--- src/rtl/mips_multicycle_ctrl_if.sv ---
// ----------------------------------------------------------------------------
// mips_multicycle_ctrl_if
//
// Purpose : Groups the signals between the multicycle MIPS control unit and
//           its datapath into one bundle.
//
// Signals : op, funct    instruction fields from the instruction register
//           zero         ALU zero flag
//           pcen         PC register enable
//           memwrite     memory write enable
//           irwrite      instruction register enable
//           regwrite     register file write enable
//           iord         memory address select (0 PC, 1 ALUOut)
//           memtoreg     write-data select (0 ALUOut, 1 Data register)
//           regdst       write-register select (0 rt, 1 rd)
//           alusrca      ALU A select (0 PC, 1 A register)
//           alusrcb      ALU B select (00 B, 01 4, 10 imm, 11 imm<<2)
//           pcsrc        next-PC select (00 ALU, 01 ALUOut, 10 jump)
//           alucontrol   ALU function code
//           illegal      unsupported opcode seen in DECODE
//           state        current FSM state (debug)
//
// Modports: master - the control unit (drives all control outputs)
//           slave  - the datapath (drives op/funct/zero)
// ----------------------------------------------------------------------------
interface mips_multicycle_ctrl_if;

    logic [5:0] op;
    logic [5:0] funct;
    logic       zero;

    logic       pcen;
    logic       memwrite;
    logic       irwrite;
    logic       regwrite;
    logic       iord;
    logic       memtoreg;
    logic       regdst;
    logic       alusrca;
    logic [1:0] alusrcb;
    logic [1:0] pcsrc;
    logic [2:0] alucontrol;
    logic       illegal;
    logic [3:0] state;

    modport master (
        input  op,
        input  funct,
        input  zero,
        output pcen,
        output memwrite,
        output irwrite,
        output regwrite,
        output iord,
        output memtoreg,
        output regdst,
        output alusrca,
        output alusrcb,
        output pcsrc,
        output alucontrol,
        output illegal,
        output state
    );

    modport slave (
        output op,
        output funct,
        output zero,
        input  pcen,
        input  memwrite,
        input  irwrite,
        input  regwrite,
        input  iord,
        input  memtoreg,
        input  regdst,
        input  alusrca,
        input  alusrcb,
        input  pcsrc,
        input  alucontrol,
        input  illegal,
        input  state
    );

endinterface

--- src/rtl/mips_multicycle_ctrl.sv ---
// ----------------------------------------------------------------------------
// mips_multicycle_ctrl
//
// Purpose : Control unit for the multicycle MIPS datapath. A Moore main FSM
//           sequences fetch/decode/execute/memory/writeback over several
//           cycles per instruction. Also holds the ALU decoder (aluop + funct
//           to a 3-bit ALU function) and the PC-enable logic.
//
// Ports   : clk    rising-edge clock
//           reset  synchronous, active-high reset
//           bus    mips_multicycle_ctrl_if.master (op/funct/zero in, all
//                  mux selects, write enables, alucontrol, illegal, state out)
//
// Config  : MIPS_BNE_EN - when defined, bne (op 000101) is supported through
//                         state BNEEX (12). When undefined, bne is illegal.
//
// Notes   : Outputs decode from state only, except alucontrol (state+funct),
//           pcen (state+zero) and illegal (state+op). While reset is high all
//           write enables and illegal are forced low so an interrupted
//           instruction cannot commit anything in the reset cycle.
// ----------------------------------------------------------------------------
module mips_multicycle_ctrl (
    input  logic                        clk,
    input  logic                        reset,
    mips_multicycle_ctrl_if.master      bus
);

    // ------------------------------------------------------------------------
    // Opcodes and function codes
    // ------------------------------------------------------------------------
    localparam logic [5:0] OpRtype = 6'b000000;
    localparam logic [5:0] OpJ     = 6'b000010;
    localparam logic [5:0] OpBeq   = 6'b000100;
`ifdef MIPS_BNE_EN
    localparam logic [5:0] OpBne   = 6'b000101;
`endif
    localparam logic [5:0] OpAddi  = 6'b001000;
    localparam logic [5:0] OpLw    = 6'b100011;
    localparam logic [5:0] OpSw    = 6'b101011;

    localparam logic [5:0] FnAdd   = 6'b100000;
    localparam logic [5:0] FnSub   = 6'b100010;
    localparam logic [5:0] FnAnd   = 6'b100100;
    localparam logic [5:0] FnOr    = 6'b100101;
    localparam logic [5:0] FnSlt   = 6'b101010;

    localparam logic [2:0] AluAnd  = 3'b000;
    localparam logic [2:0] AluOr   = 3'b001;
    localparam logic [2:0] AluAdd  = 3'b010;
    localparam logic [2:0] AluSub  = 3'b110;
    localparam logic [2:0] AluSlt  = 3'b111;

    // ------------------------------------------------------------------------
    // FSM state encoding (4 bits; 13-15 never reached)
    // ------------------------------------------------------------------------
    typedef enum logic [3:0] {
        StFetch   = 4'd0,
        StDecode  = 4'd1,
        StMemAdr  = 4'd2,
        StMemRd   = 4'd3,
        StMemWb   = 4'd4,
        StMemWr   = 4'd5,
        StExecute = 4'd6,
        StAluWb   = 4'd7,
        StBranch  = 4'd8,
        StAddiEx  = 4'd9,
        StAddiWb  = 4'd10,
        StJump    = 4'd11,
        StBneEx   = 4'd12
    } state_e;

    state_e     r_state;
    state_e     w_next_state;

    // Raw (pre-reset-gating) Moore outputs
    logic       w_pcwrite;
    logic       w_branch;
`ifdef MIPS_BNE_EN
    logic       w_branchne;
`endif
    logic       w_memwrite;
    logic       w_irwrite;
    logic       w_regwrite;
    logic       w_iord;
    logic       w_memtoreg;
    logic       w_regdst;
    logic       w_alusrca;
    logic [1:0] w_alusrcb;
    logic [1:0] w_pcsrc;
    logic [1:0] w_aluop;
    logic       w_illegal;
    logic [2:0] w_alucontrol;
    logic       w_pc_take;

    // ------------------------------------------------------------------------
    // State register
    // ------------------------------------------------------------------------
    always_ff @(posedge clk) begin
        if (reset) begin
            r_state <= StFetch;
        end else begin
            r_state <= w_next_state;
        end
    end

    // ------------------------------------------------------------------------
    // Next-state and output decode
    // ------------------------------------------------------------------------
    always_comb begin
        w_next_state = StFetch;
        w_pcwrite    = 1'b0;
        w_branch     = 1'b0;
`ifdef MIPS_BNE_EN
        w_branchne   = 1'b0;
`endif
        w_memwrite   = 1'b0;
        w_irwrite    = 1'b0;
        w_regwrite   = 1'b0;
        w_iord       = 1'b0;
        w_memtoreg   = 1'b0;
        w_regdst     = 1'b0;
        w_alusrca    = 1'b0;
        w_alusrcb    = 2'b00;
        w_pcsrc      = 2'b00;
        w_aluop      = 2'b00;
        w_illegal    = 1'b0;

        case (r_state)
            StFetch: begin
                // PC + 4 computed and written while the instruction is latched
                w_alusrcb    = 2'b01;
                w_irwrite    = 1'b1;
                w_pcwrite    = 1'b1;
                w_next_state = StDecode;
            end
            StDecode: begin
                // Precompute branch target PC + (imm << 2) into ALUOut
                w_alusrcb = 2'b11;
                case (bus.op)
                    OpLw, OpSw: w_next_state = StMemAdr;
                    OpRtype:    w_next_state = StExecute;
                    OpBeq:      w_next_state = StBranch;
                    OpAddi:     w_next_state = StAddiEx;
                    OpJ:        w_next_state = StJump;
`ifdef MIPS_BNE_EN
                    OpBne:      w_next_state = StBneEx;
`endif
                    default: begin
                        w_illegal    = 1'b1;
                        w_next_state = StFetch;
                    end
                endcase
            end
            StMemAdr: begin
                w_alusrca    = 1'b1;
                w_alusrcb    = 2'b10;
                // Only lw and sw reach here, so anything but sw is a load
                w_next_state = (bus.op == OpSw) ? StMemWr : StMemRd;
            end
            StMemRd: begin
                w_iord       = 1'b1;
                w_next_state = StMemWb;
            end
            StMemWb: begin
                w_memtoreg   = 1'b1;
                w_regwrite   = 1'b1;
                w_next_state = StFetch;
            end
            StMemWr: begin
                w_iord       = 1'b1;
                w_memwrite   = 1'b1;
                w_next_state = StFetch;
            end
            StExecute: begin
                w_alusrca    = 1'b1;
                w_aluop      = 2'b10;
                w_next_state = StAluWb;
            end
            StAluWb: begin
                w_regdst     = 1'b1;
                w_regwrite   = 1'b1;
                w_next_state = StFetch;
            end
            StBranch: begin
                w_alusrca    = 1'b1;
                w_aluop      = 2'b01;
                w_pcsrc      = 2'b01;
                w_branch     = 1'b1;
                w_next_state = StFetch;
            end
            StAddiEx: begin
                w_alusrca    = 1'b1;
                w_alusrcb    = 2'b10;
                w_next_state = StAddiWb;
            end
            StAddiWb: begin
                w_regwrite   = 1'b1;
                w_next_state = StFetch;
            end
            StJump: begin
                w_pcsrc      = 2'b10;
                w_pcwrite    = 1'b1;
                w_next_state = StFetch;
            end
`ifdef MIPS_BNE_EN
            StBneEx: begin
                w_alusrca    = 1'b1;
                w_aluop      = 2'b01;
                w_pcsrc      = 2'b01;
                w_branchne   = 1'b1;
                w_next_state = StFetch;
            end
`endif
            default: begin
                // Unreachable encodings: all outputs low, recover to FETCH
                w_next_state = StFetch;
            end
        endcase
    end

    // ------------------------------------------------------------------------
    // ALU decoder
    // ------------------------------------------------------------------------
    always_comb begin
        w_alucontrol = AluAdd;
        case (w_aluop)
            2'b00: w_alucontrol = AluAdd;
            2'b01: w_alucontrol = AluSub;
            2'b10: begin
                case (bus.funct)
                    FnAdd:   w_alucontrol = AluAdd;
                    FnSub:   w_alucontrol = AluSub;
                    FnAnd:   w_alucontrol = AluAnd;
                    FnOr:    w_alucontrol = AluOr;
                    FnSlt:   w_alucontrol = AluSlt;
                    default: w_alucontrol = AluAdd;
                endcase
            end
            default: w_alucontrol = AluAdd;
        endcase
    end

    // ------------------------------------------------------------------------
    // PC enable
    // ------------------------------------------------------------------------
`ifdef MIPS_BNE_EN
    assign w_pc_take = w_pcwrite | (w_branch & bus.zero) | (w_branchne & ~bus.zero);
`else
    assign w_pc_take = w_pcwrite | (w_branch & bus.zero);
`endif

    // ------------------------------------------------------------------------
    // Outputs; anything that commits state is suppressed during reset
    // ------------------------------------------------------------------------
    assign bus.pcen       = w_pc_take  & ~reset;
    assign bus.memwrite   = w_memwrite & ~reset;
    assign bus.irwrite    = w_irwrite  & ~reset;
    assign bus.regwrite   = w_regwrite & ~reset;
    assign bus.illegal    = w_illegal  & ~reset;
    assign bus.iord       = w_iord;
    assign bus.memtoreg   = w_memtoreg;
    assign bus.regdst     = w_regdst;
    assign bus.alusrca    = w_alusrca;
    assign bus.alusrcb    = w_alusrcb;
    assign bus.pcsrc      = w_pcsrc;
    assign bus.alucontrol = w_alucontrol;
    assign bus.state      = r_state;

endmodule

--- src/flat_wrapper.sv ---
// flat-port wrapper written by rule: the top's interface ports become plain ports
module mips_multicycle_ctrl_flat 
  (clk, reset, bus_op, bus_funct, bus_zero, bus_pcen, bus_memwrite, bus_irwrite, bus_regwrite, bus_iord, bus_memtoreg, bus_regdst, bus_alusrca, bus_alusrcb, bus_pcsrc, bus_alucontrol, bus_illegal, bus_state);
  mips_multicycle_ctrl_if bus_i ();
  input  logic clk;
  input  logic reset;
  input wire logic [$bits(bus_i.op)-1:0] bus_op;
  input wire logic [$bits(bus_i.funct)-1:0] bus_funct;
  input wire logic [$bits(bus_i.zero)-1:0] bus_zero;
  output wire logic [$bits(bus_i.pcen)-1:0] bus_pcen;
  output wire logic [$bits(bus_i.memwrite)-1:0] bus_memwrite;
  output wire logic [$bits(bus_i.irwrite)-1:0] bus_irwrite;
  output wire logic [$bits(bus_i.regwrite)-1:0] bus_regwrite;
  output wire logic [$bits(bus_i.iord)-1:0] bus_iord;
  output wire logic [$bits(bus_i.memtoreg)-1:0] bus_memtoreg;
  output wire logic [$bits(bus_i.regdst)-1:0] bus_regdst;
  output wire logic [$bits(bus_i.alusrca)-1:0] bus_alusrca;
  output wire logic [$bits(bus_i.alusrcb)-1:0] bus_alusrcb;
  output wire logic [$bits(bus_i.pcsrc)-1:0] bus_pcsrc;
  output wire logic [$bits(bus_i.alucontrol)-1:0] bus_alucontrol;
  output wire logic [$bits(bus_i.illegal)-1:0] bus_illegal;
  output wire logic [$bits(bus_i.state)-1:0] bus_state;
  assign bus_i.op = bus_op;
  assign bus_i.funct = bus_funct;
  assign bus_i.zero = bus_zero;
  assign bus_pcen = bus_i.pcen;
  assign bus_memwrite = bus_i.memwrite;
  assign bus_irwrite = bus_i.irwrite;
  assign bus_regwrite = bus_i.regwrite;
  assign bus_iord = bus_i.iord;
  assign bus_memtoreg = bus_i.memtoreg;
  assign bus_regdst = bus_i.regdst;
  assign bus_alusrca = bus_i.alusrca;
  assign bus_alusrcb = bus_i.alusrcb;
  assign bus_pcsrc = bus_i.pcsrc;
  assign bus_alucontrol = bus_i.alucontrol;
  assign bus_illegal = bus_i.illegal;
  assign bus_state = bus_i.state;
  mips_multicycle_ctrl u_core (.clk(clk), .reset(reset), .bus(bus_i));
endmodule
--- config.mk ---
export PLATFORM = ihp-sg13g2
export DESIGN_NAME = mips_multicycle_ctrl_flat
export DESIGN_NICKNAME = d
export VERILOG_FILES = /design/src/rtl/mips_multicycle_ctrl_if.sv /design/src/rtl/mips_multicycle_ctrl.sv /design/src/flat_wrapper.sv
export SDC_FILE = /design/constraint.sdc
export NUM_CORES = 1
export LEC_CHECK = 0
export ABC_AREA = 1
export ABC_CLOCK_PERIOD_IN_PS = 1700
export BUFFER_PORTS_ARGS = -buffer_cell sg13g2_buf_2
export CORE_AREA = 24 24 87 90
export CTS_BUF_LIST = sg13g2_buf_4 sg13g2_buf_8 sg13g2_buf_16
export DETAILED_ROUTE_END_ITERATION = 8
export DIE_AREA = 0 0 111 114
export PLACE_DENSITY_LB_ADDON = 0.08
export SLEW_MARGIN = 5
export SYNTH_ARGS = -nofsm -noshare
export SYNTH_HDL_FRONTEND = slang
export SYNTH_SLANG_ARGS = --single-unit
export TNS_END_PERCENT = 30
--- constraint.sdc ---
create_clock -name clk -period 1.7 [get_ports clk]
set_input_delay 0.425 -clock clk [delete_from_list [all_inputs] [get_ports clk]]
set_output_delay 0.425 -clock clk [all_outputs]
set_load 0.005 [all_outputs]
**Word-level counts from Yosys, hierarchy flattened**

Cells that the tools add are included.
Widths: inputs -> output; s select.

- Flip-flop bits (word level): 4
- Input port bits: 15
- Word-level logic and storage cells: 59

- Equality and inequality tests: 22
- Multiplexer cells: 19
- Bitwise operators: 8
- Reductions and logical operators: 9

Operators by type and width:

| operator | count |
|---|---|
| $eq 6x6->1 const B | 6 |
| $pmux 4 s6 | 1 |
| $pmux 4 s5 | 1 |
| $eq 4x3->1 const B | 4 |
| $eq 4x4->1 const B | 4 |
| $pmux 3 s4 | 1 |
| $mux 1 | 11 |
| $eq 4x2->1 const B | 2 |
| $pmux 2 s2 | 2 |
| $reduce_or 2->1 | 4 |
| $and 1x1->1 | 6 |
| $eq 6x2->1 const B | 1 |
| $eq 6x3->1 const B | 1 |
| $eq 6x4->1 const B | 1 |
| $logic_not 6->1 | 1 |
| $pmux 2 s3 | 1 |
| $pmux 3 s2 | 1 |
| $reduce_or 6->1 | 1 |
| $eq 4x1->1 const B | 1 |
| $logic_not 4->1 | 1 |
| $reduce_or 4->1 | 1 |
| $mux 3 | 1 |
| $reduce_or 3->1 | 1 |
| $eq 2x1->1 const B | 1 |
| 3 further kinds | 3 |

**Depth between registers and ports, before layout**

Gate-level depths: netlist (run 1).

- Word-level depth: 5
- Gate-level depth with buffers: 7
- Depth with buffers taken out: 7

**Least setup slack after synthesis (run 1)**

Ideal clock, no wire load.

- Path type: input to output
- Start: input port bus_op[1]
- End: output port bus_illegal
- Arrival: 811 ps
- Data required time: 1275 ps
- Slack: 464 ps
- Stages: 5
- Path through: inv_1 > nand3_1 > nor3_2 > nor2_1 > nor2b_1

- Cells in the longest elaborated chain, start to end: 5
- Elaborated cells between the ends (all ways): 10
- Those cells by class: eq/ne (5); mux (2); bitwise (1); reduce/logical (2)

RTL lines:

| what | RTL line | text |
|---|---|---|
| start, declared | flat_wrapper.sv:7 | `input wire logic [$bits(bus_i.op)-1:0] bus_op;` |
| $eq 6x6->1, or another cell as far along | mips_multicycle_ctrl.sv:139 | `case (bus.op)` |
| $reduce_or 6->1 (no line) * | - |  |
| $mux 1 * | mips_multicycle_ctrl.sv:139 |  |
| $mux 1 * | mips_multicycle_ctrl.sv:128 | `case (r_state)` |
| $and 1x1->1 * | mips_multicycle_ctrl.sv:259 | `assign bus.illegal = w_illegal & ~reset;` |
| end, declared | flat_wrapper.sv:21 | `output wire logic [$bits(bus_i.illegal)-1:0] bus_illegal;` |

Every way passes the cells marked *; elsewhere a longest branch is shown, timed or not.

**Worst setup path after layout (run 1)**

- Start: input port bus_op[4]
- End: output port bus_illegal

Same word-level chain as after synthesis.

==> results.sh, run 1 <==
export IMPL_synth_seq_area_share_pct=19.7
export IMPL_synth_compound_area_share_pct=11.2
export IMPL_antenna_found_initial=0
export IMPL_dr_pass1_iters=2
export IMPL_netlist_area_leader_share_pct=19.7
export IMPL_cp_num_buf_inv=2
export IMPL_crit_required_ns=1.27
export IMPL_syn_to_final_growth_pct=37.7
export IMPL_yosys_warnings=1
export IMPL_drive_gt1_share_pct=43.0
export IMPL_arrival_ns=1.01
export IMPL_drv_fanout=0
export IMPL_mappedNetlistArea_um2=992
export IMPL_postCtsSetupBuffers=0
export IMPL_ir_drop_mv=4.52
export IMPL_path_clk_slew_ns=0.03
export IMPL_cts_sinks=4
export IMPL_wirelength_um=2810
export IMPL_cts_tree="done"
export IMPL_p_leak_nw=152
export IMPL_slowest_stage="nor3_2"
export IMPL_fmax_mhz=696
export IMPL_status="completed"
export IMPL_cpLargestDelayFamily="simple AND/OR/NAND/NOR gates"
export IMPL_clock_root_buffer="buf_4"
export IMPL_grt_ovfl_total=0
export IMPL_synth_comb_area_leader="simple AND/OR/NAND/NOR gates"
export IMPL_largest_reg_flops=4
export IMPL_start_util_pct=26.1
export IMPL_n_antenna_cell=0
export IMPL_yosysTopAreaCell="dfrbpq_1"
export IMPL_path_class="in2out"
export IMPL_worst_path_most_repeated_cell="buf_2"
export IMPL_die_w_um=111
export IMPL_die_area_um2=12700
export IMPL_final_hold_viol_count=0
export IMPL_cts_inserted_buffers=3
export IMPL_rows=16
export IMPL_critPathCaptureType="output pin"
export IMPL_portBuffers=34
export IMPL_grt_pass1_wl_um=4410
export IMPL_cpPeakStageDelay_ns=0.14
export IMPL_slew_violations=0
export IMPL_reg2reg_depth=5
export IMPL_setup_violations_final=0
export IMPL_clock_skew_ns=0.000455
export IMPL_cts_resized_gates=0
export IMPL_r2r_end="u_core.bus.state[2]$_SDFF_PP0_"
export IMPL_fin_tns_setup_ns=0
export IMPL_crit_path_start="bus_op[4]"
export IMPL_synth_simple_area_share_pct=58.0
export IMPL_worstReg2RegStart="u_core.bus.state[1]$_SDFF_PP0_"
export IMPL_drc=0
export IMPL_drtIter0Drc=16
export IMPL_min_path_cells=2
export IMPL_hp_class="reg2reg"
export IMPL_grt_max_degree=8
export IMPL_first_global_vias=729
export IMPL_gp_congestion=0.534
export IMPL_ys_ff_latch=4
export IMPL_slew_headroom_pct=94.4
export IMPL_final_nets=152
export IMPL_min_period_over_period_pct=84.6
export IMPL_coreArea_um2=3800
export IMPL_synthXorXnorAreaFrac_pct=0
export IMPL_r2r_slack_ns=0.86
export IMPL_cts_buffer_depth=2
export IMPL_ant_nets=0
export IMPL_setup_ws_ns=0.262
export IMPL_h_tree_depth=1
export IMPL_avgSynthCellArea_um2=10.4
export IMPL_hold_path_end="u_core.bus.state[3]$_SDFF_PP0_"
export IMPL_grt_usage_pct=3.13
export IMPL_cts_hold_fix_buffers=0
export IMPL_crit_path_start_kind="input pin"
export IMPL_muxShareOfSynthArea_pct=0
export IMPL_hold_path_startpoint="u_core.bus.state[3]$_SDFF_PP0_"
export IMPL_dp_slack_ns=0.259
export IMPL_clock_latency_ns=0.15
export IMPL_power_density_nw_per_um2=216
export IMPL_via_per_inst=5.10
export IMPL_rsz0062_at_grt="no"
export IMPL_ios=35
export IMPL_worst_pin_slew_ns=0.142
export IMPL_vias=688
export IMPL_min_period_ns=1.44
export IMPL_wl_per_cell_um=20.8
export IMPL_maxCapViolations=0
export IMPL_ys_top_cells_by_area="dfrbpq_1 (20%), nor2_1 (12%), nand2_2 (7.7%)"
export IMPL_path_cells="buf_2, nor3_2, nand3_1, nand2_1, nor2_1, nor2b_1, buf_2"
export IMPL_path_max_fanout=4
export IMPL_die_h_um=114
export IMPL_place_hpwl_um=2480
export IMPL_synth_cells=95
export IMPL_floorplan_tapcells=0
export IMPL_synth_distinct_cells=20
-- worst min-delay path: cells and delay by family, from the launching register on --
kind	cells	cell delay, ns
AND/OR/NAND/NOR	2	0.18
flip-flops	1	0.23
-- worst max-delay path by stage --
stage,cells after the start,to
2_1_floorplan,5,bus_illegal
3_3_place_gp,7,bus_illegal
3_5_place_dp,7,bus_illegal
4_1_cts,7,bus_illegal
5_1_grt,7,bus_illegal
6_report,7,bus_illegal
-- cells by family after synthesis --
kind of cell,count (synthesis)
other cells,1
compound gates,11
flops,4
simple gates,63
buf+inv,16
-- area by class of cell --
type | count | area (µm²)
Clock buffer | 3 | 43.5
Sequential cell | 4 | 196
Tie cell | 4 | 29.0
Fill cell | 288 | 2440
Multi-Input combinational cell | 74 | 686
Inverter | 16 | 103
Timing Repair Buffer | 34 | 308
-- Yosys cell counts --
cell,number
a21oi_1,5
o21ai_1,4
dfrbpq_1,4
and3_1,1
nand4_1,2
inv_1,11
nand2_1,10
nand2_2,7
inv_4,2
nor2b_1,5
nor2_2,5
a21oi_2,1
nor3_1,3
tiehi,1
a221oi_1,1
nand2b_1,3
inv_2,3
nand3_1,8
nor3_2,3
nor2_1,16
-- metrics by stage --
| stage | util [%] | cell area, µm² | std cells | total power [mW] | hold WS [ns] |
|---|---|---|---|---|---|
| 3_5_place_dp | 34.8 | 1320 | 132 | 0.207 | 0.450 |
| 4_1_cts | 35.9 | 1370 | 135 | 0.299 | 0.458 |
| 6_report | 35.9 | 1370 | 135 | 0.294 | 0.444 |
| 3_3_place_gp | 34.8 | 1320 | 132 | 0.208 | 0.446 |
| 5_1_grt | 35.9 | 1370 | 135 | 0.313 | 0.487 |
| 2_1_floorplan | - | 1010 | 98 | 0.173 | 0.401 |
-- cell usage in the layout, fill, tap and decap left out --
| master | n |
|---|---|
| inv_4 | 2 |
| nand2b_1 | 3 |
| nor2_2 | 5 |
| a21oi_1 | 5 |
| nor2b_1 | 5 |
| o21ai_1 | 4 |
| nor3_2 | 3 |
| buf_2 | 34 |
| a221oi_1 | 1 |
| nand3_1 | 8 |
| nor3_1 | 3 |
| inv_2 | 3 |
| dfrbpq_1 | 4 |
| and3_1 | 1 |
| buf_4 | 3 |
| tiehi | 4 |
| nor2_1 | 16 |
| nand2_1 | 10 |
| a21oi_2 | 1 |
| inv_1 | 11 |
| nand2_2 | 7 |
| nand4_1 | 2 |
-- layer usage --
| layer | track usage [%] | up-vias | wire (µm) |
|---|---|---|---|
| Metal4 | 0 | 0 | 0 |
| Metal5 | 0 | - | 0 |
| Metal3 | 5.09 | 0 | 1340 |
| Metal1 | - | 381 | - |
| Metal2 | 7.79 | 307 | 1470 |
-- power breakdown --
part | switching (mW) | total (mW) | internal (mW)
clock | 0.0251 | 0.0893 | 0.0640
combinational | 0.0392 | 0.0701 | 0.0308
sequential | 0.00309 | 0.135 | 0.132
(Power assumes the default switching activity.)
==> run 2: changes to the inputs <==
Settings changed: ABC_CLOCK_PERIOD_IN_PS 1700 to 1300.
Clock period 1.7 ns to 1.3 ns, I/O delays scaled along.
==> run 2 against run 1 <==
Sequential share of layout area decreased by 0.22 points. Global-route usage rose by 0.090 points. Total power is 33% higher. Combinational power increased by 36%. Count of clock-buffer cells in the layout did not move. Non-clock buffer count increased by 8. Routed wire length grew 2.9%. Core utilization grew 1.9 points. Critical path type is now reg2out.
==> results.sh, run 2 (same netlist as run 1, synthesis figures left out) <==
export IMPL_status="completed"
export IMPL_cts_tree="done"
export IMPL_cts_sinks=4
export IMPL_ir_drop_mv=6.97
export IMPL_drive_gt1_share_pct=44.8
export IMPL_vias=687
export IMPL_slew_violations=0
export IMPL_crit_path_start_kind="register"
export IMPL_worst_pin_slew_ns=0.122
export IMPL_power_density_nw_per_um2=272
export IMPL_fin_tns_setup_ns=0
export IMPL_reg2reg_depth=6
export IMPL_antenna_found_initial=0
export IMPL_final_area_um2=1440
export IMPL_crit_required_ns=0.98
export IMPL_largest_reg_flops=4
export IMPL_cts_buffer_depth=2
export IMPL_r2r_slack_ns=0.49
export IMPL_dr_pass1_iters=3
export IMPL_final_hold_viol_count=0
export IMPL_grt_ovfl_total=0
export IMPL_wl_per_cell_um=20.2
export IMPL_arrival_ns=0.89
export IMPL_critPathCaptureType="output pin"
export IMPL_die_h_um=114
export IMPL_ios=35
export IMPL_final_nets=160
export IMPL_maxCapViolations=0
export IMPL_hp_class="in2reg"
export IMPL_grt_max_degree=8
export IMPL_h_tree_depth=1
export IMPL_floorplan_tapcells=0
export IMPL_syn_to_final_growth_pct=45.0
export IMPL_min_path_cells=3
export IMPL_whs_ns=0.414
export IMPL_clock_root_buffer="buf_4"
export IMPL_coreArea_um2=3800
export IMPL_dp_slack_ns=0.0821
export IMPL_hold_path_end="u_core.bus.state[3]$_SDFF_PP0_"
export IMPL_cts_hold_fix_buffers=0
export IMPL_drtIter0Drc=38
export IMPL_drv_fanout=0
export IMPL_place_hpwl_um=2530
export IMPL_finalPower_mw=0.391
export IMPL_n_antenna_cell=0
export IMPL_path_clk_slew_ns=0.03
export IMPL_wirelength_um=2890
export IMPL_path_class="reg2out"
export IMPL_min_period_ns=1.22
export IMPL_worstReg2RegStart="u_core.bus.state[1]$_SDFF_PP0_"
export IMPL_via_per_inst=4.80
export IMPL_rows=16
export IMPL_clock_skew_ns=0.0000261
export IMPL_start_util_pct=26.1
export IMPL_r2r_end="u_core.bus.state[2]$_SDFF_PP0_"
export IMPL_min_period_over_period_pct=93.5
export IMPL_clock_latency_ns=0.15
export IMPL_slew_headroom_pct=95.2
export IMPL_hold_path_startpoint="reset"
export IMPL_die_area_um2=12700
export IMPL_first_global_vias=745
export IMPL_gp_congestion=0.534
export IMPL_ant_nets=0
export IMPL_fin_util_pct=37.8
export IMPL_grt_usage_pct=3.22
export IMPL_die_w_um=111
export IMPL_path_max_fanout=7
export IMPL_drc=0
export IMPL_grt_pass1_wl_um=4510
export IMPL_setup_ws_ns=0.0848
export IMPL_rsz0062_at_grt="yes"
export IMPL_placed_cell_area_um2=1340
export IMPL_final_cell_mix="buf_2 (34), nor2_1 (15), inv_1 (11), nand2_1 (9)"
export IMPL_p_leak_nw=149
export IMPL_setup_violations_final=0
export IMPL_dp_cells=134
export IMPL_layout_cells_non_filler=143
export IMPL_final_common_cell="buf_2"
export IMPL_fmax_mhz=823
export IMPL_portBuffers=34
export IMPL_cts_inserted_buffers=3
[run 2: cell types whose count changed in the layout (fill, tap and decap cells not counted)]
cell	change
dfrbpq_2	+4
nor2_1	-1
buf_1	+8
nor2_2	+1
nand2_1	-1
dfrbpq_1	-4
nand2_2	+1
[run 2: cell type report]
| class | instances | area, µm² |
|---|---|---|
| clock buffers | 3 | 43.5 |
| flip-flops and latches | 4 | 203 |
| repair buffers | 42 | 367 |
| fillers | 288 | 2360 |
| multi-input cells | 74 | 693 |
| tie cells | 4 | 29.0 |
| inverters | 16 | 103 |
[run 2: layer usage]
layer   track usage [%]  up-vias  routed length, µm  share of wire [%]
Metal1                -      397                  -                  -
Metal4                0        0                  0                  0
Metal3             5.23        0               1350                 47
Metal5                0        -                  0                  0
Metal2             8.02      290               1540                 53
[run 2: worst max-delay path by stage]
stage	slack, ns	to	cells past startpoint	from
after CTS	0.02	bus_illegal	6	u_core.bus.state[3]$_SDFF_PP0_
after detailed placement	0.08	bus_illegal	7	bus_op[1]
final	0.08	bus_alucontrol[0]	5	u_core.bus.state[1]$_SDFF_PP0_
after global placement	0.1	bus_illegal	7	bus_op[1]
after global routing	-0.008	bus_illegal	7	bus_op[4]
after floorplan	0.26	bus_illegal	5	bus_op[1]
[run 2: power by group]
| part | internal (mW) | switching [mW] |
|---|---|---|
| clock | 0.0837 | 0.0337 |
| combinational | 0.0430 | 0.0522 |
| sequential | 0.174 | 0.00393 |
[run 2: timing repair]
action	CTS	global route
endpoints found under the setup margin	1	3
pin swaps	0	4
gates resized for setup	1	5
setup buffers	0	6
[run 2: worst max-delay path, cell delays in order, from the launching register on]
cell and delay [ns]:
dfrbpq_2 0.22, nand2_2 0.11, nor2_2 0.09, nand3_1 0.11, o21ai_1 0.11, buf_2 0.10
==> run 3: changes to the inputs <==
Settings changed: ABC_AREA 1 to unset.
==> run 3 against run 2 <==
Routed wire length is 8.7% higher. Final cell count is 2.1% lower. Final area is 1.3% higher. Global-route usage is 0.13 points higher. Sequential power hardly changed. Highest routed layer is now Metal4.
==> results.sh, run 3 <==
export IMPL_r2r_end="u_core.bus.state[2]$_SDFF_PP0_"
export IMPL_crit_path_end="bus_illegal"
export IMPL_avgSynthCellArea_um2=12.0
export IMPL_cts_inserted_buffers=3
export IMPL_die_area_um2=12700
export IMPL_dr_pass1_iters=4
export IMPL_die_h_um=114
export IMPL_fin_util_pct=38.3
export IMPL_syn_to_final_growth_pct=42.4
export IMPL_drv_fanout=0
export IMPL_grt_ovfl_total=0
export IMPL_cts_buffer_depth=2
export IMPL_synth_seq_area_share_pct=19.2
export IMPL_arrival_ns=0.91
export IMPL_path_max_fanout=5
export IMPL_setup_ws_ns=0.0660
export IMPL_antenna_found_initial=0
export IMPL_hp_class="in2reg"
export IMPL_wl_per_cell_um=22.4
export IMPL_grt_max_degree=8
export IMPL_synth_most_common_cell="nor2_1"
export IMPL_final_common_cell="buf_2"
export IMPL_placed_cell_area_um2=1340
export IMPL_ys_flop_type="dfrbpq_1"
export IMPL_fmax_mhz=810
export IMPL_slew_headroom_pct=93.8
export IMPL_path_class="in2out"
export IMPL_setup_violations_final=0
export IMPL_worst_path_most_repeated_cell="buf_2"
export IMPL_status="completed"
export IMPL_fin_tns_setup_ns=0
export IMPL_crit_path_start="bus_op[3]"
export IMPL_die_w_um=111
export IMPL_ys_top_cells_by_area="dfrbpq_1 (19%), buf_16 (8.9%), nor2_1 (8.5%)"
export IMPL_h_tree_depth=1
export IMPL_synth_cells=85
export IMPL_final_cell_mix="buf_2 (36), buf_1 (16), nor2_1 (12), a21oi_1 (7), o21ai_1 (7)"
export IMPL_min_period_ns=1.23
export IMPL_min_period_over_period_pct=94.9
export IMPL_critPathCaptureType="output pin"
export IMPL_worstReg2RegStart="u_core.bus.state[2]$_SDFF_PP0_"
export IMPL_p_leak_nw=147
export IMPL_drtIter0Drc=35
export IMPL_yosysTopAreaCell="dfrbpq_1"
export IMPL_hold_path_startpoint="bus_op[3]"
export IMPL_cts_sinks=4
export IMPL_floorplan_tapcells=0
export IMPL_whs_ns=0.396
export IMPL_ios=35
export IMPL_final_area_um2=1460
export IMPL_ir_drop_mv=2.10
export IMPL_cpPeakStageDelay_ns=0.10
export IMPL_yosys_top_cells_count="nor2_1 (12), a21oi_1 (7), nor3_1 (7), o21ai_1 (7)"
export IMPL_layout_cells_non_filler=140
export IMPL_path_clk_slew_ns=0.03
export IMPL_clock_root_buffer="buf_4"
export IMPL_dp_cells=131
export IMPL_path_cells="buf_2, buf_2, o21ai_1, o21ai_1, nor2_1, nor3_2, buf_2"
export IMPL_gp_congestion=0.510
export IMPL_reg2reg_depth=5
export IMPL_cts_tree="done"
export IMPL_n_antenna_cell=0
export IMPL_crit_required_ns=0.98
export IMPL_worst_pin_slew_ns=0.157
export IMPL_dp_slack_ns=0.0314
export IMPL_via_per_inst=5.09
export IMPL_place_hpwl_um=2670
export IMPL_ant_nets=0
export IMPL_crit_path_start_kind="input pin"
export IMPL_final_nets=157
export IMPL_r2r_slack_ns=0.35
export IMPL_drc=0
export IMPL_grt_usage_pct=3.35
export IMPL_slowest_stage="buf_2"
export IMPL_portBuffers=34
export IMPL_vias=712
export IMPL_netlist_area_leader_share_pct=19.2
export IMPL_drive_gt1_share_pct=33.6
export IMPL_clock_skew_ns=0.00162
export IMPL_grt_pass1_wl_um=4650
export IMPL_maxCapViolations=0
export IMPL_first_global_vias=760
export IMPL_coreArea_um2=3800
export IMPL_start_util_pct=26.9
export IMPL_slew_violations=0
export IMPL_yosys_warnings=1
export IMPL_final_hold_viol_count=0
export IMPL_finalPower_mw=0.397
export IMPL_largest_reg_flops=4
export IMPL_synth_distinct_cells=27
export IMPL_ys_ff_latch=4
export IMPL_rows=16
export IMPL_clock_latency_ns=0.16
export IMPL_wirelength_um=3140
export IMPL_mappedNetlistArea_um2=1020
export IMPL_power_density_nw_per_um2=273
-- run 3: routing by layer --
layer   routed length, µm  vias up  GRT usage, %
Metal1                  -      402             -
Metal4                 19        0             0
Metal3               1340        2          5.20
Metal5                  0        -             0
Metal2               1780      308          8.68
-- run 3: final cells by class --
type / instances / area (µm²)
fill: 281 / 2350
multi-input combinational: 71 / 711
timing repair buffer: 52 / 443
sequential: 4 / 198
clock buffer: 3 / 43.5
inverter: 6 / 32.7
tie: 4 / 29.0
-- run 3: power breakdown --
group	internal, mW	switching, mW	total [mW]
clock network	0.0837	0.0357	0.120
registers	0.173	0.00460	0.177
logic	0.0500	0.0507	0.101
total	0.306	0.0910	0.397
-- run 3: worst min path at each step --
stage	slack, ns	end	cells past startpoint
finish	0.40	u_core.bus.state[2]$_SDFF_PP0_	3
floorplan	0.41	u_core.bus.state[2]$_SDFF_PP0_	3
CTS	0.39	u_core.bus.state[2]$_SDFF_PP0_	3
global route	0.41	u_core.bus.state[2]$_SDFF_PP0_	3
detailed placement	0.51	u_core.bus.state[2]$_SDFF_PP0_	3
global placement	0.53	u_core.bus.state[2]$_SDFF_PP0_	3
-- run 3: cells by family after synthesis --
family	Yosys count	share of synthesized area [%]
AND/OR/NAND/NOR	48	42.7
AO/OA/AOI/OAI	19	18.3
buffers and inverters	9	13.5
XOR/XNOR	4	5.67
flip-flops	4	19.2
other	1	0.709
-- run 3: critical path, delay by kind of cell --
| family | cells | cell delay [ns] |
|---|---|---|
| buf+inv | 3 | 0.27 |
| simple gates | 2 | 0.13 |
| compound gates | 2 | 0.18 |
-- run 3: timing repair --
item,CTS,global route
pin swaps,1,1
gates resized for setup,0,5
endpoints found under the hold margin,0,0
hold buffers,0,0
setup buffers,1,5
endpoints found under the setup margin,1,6
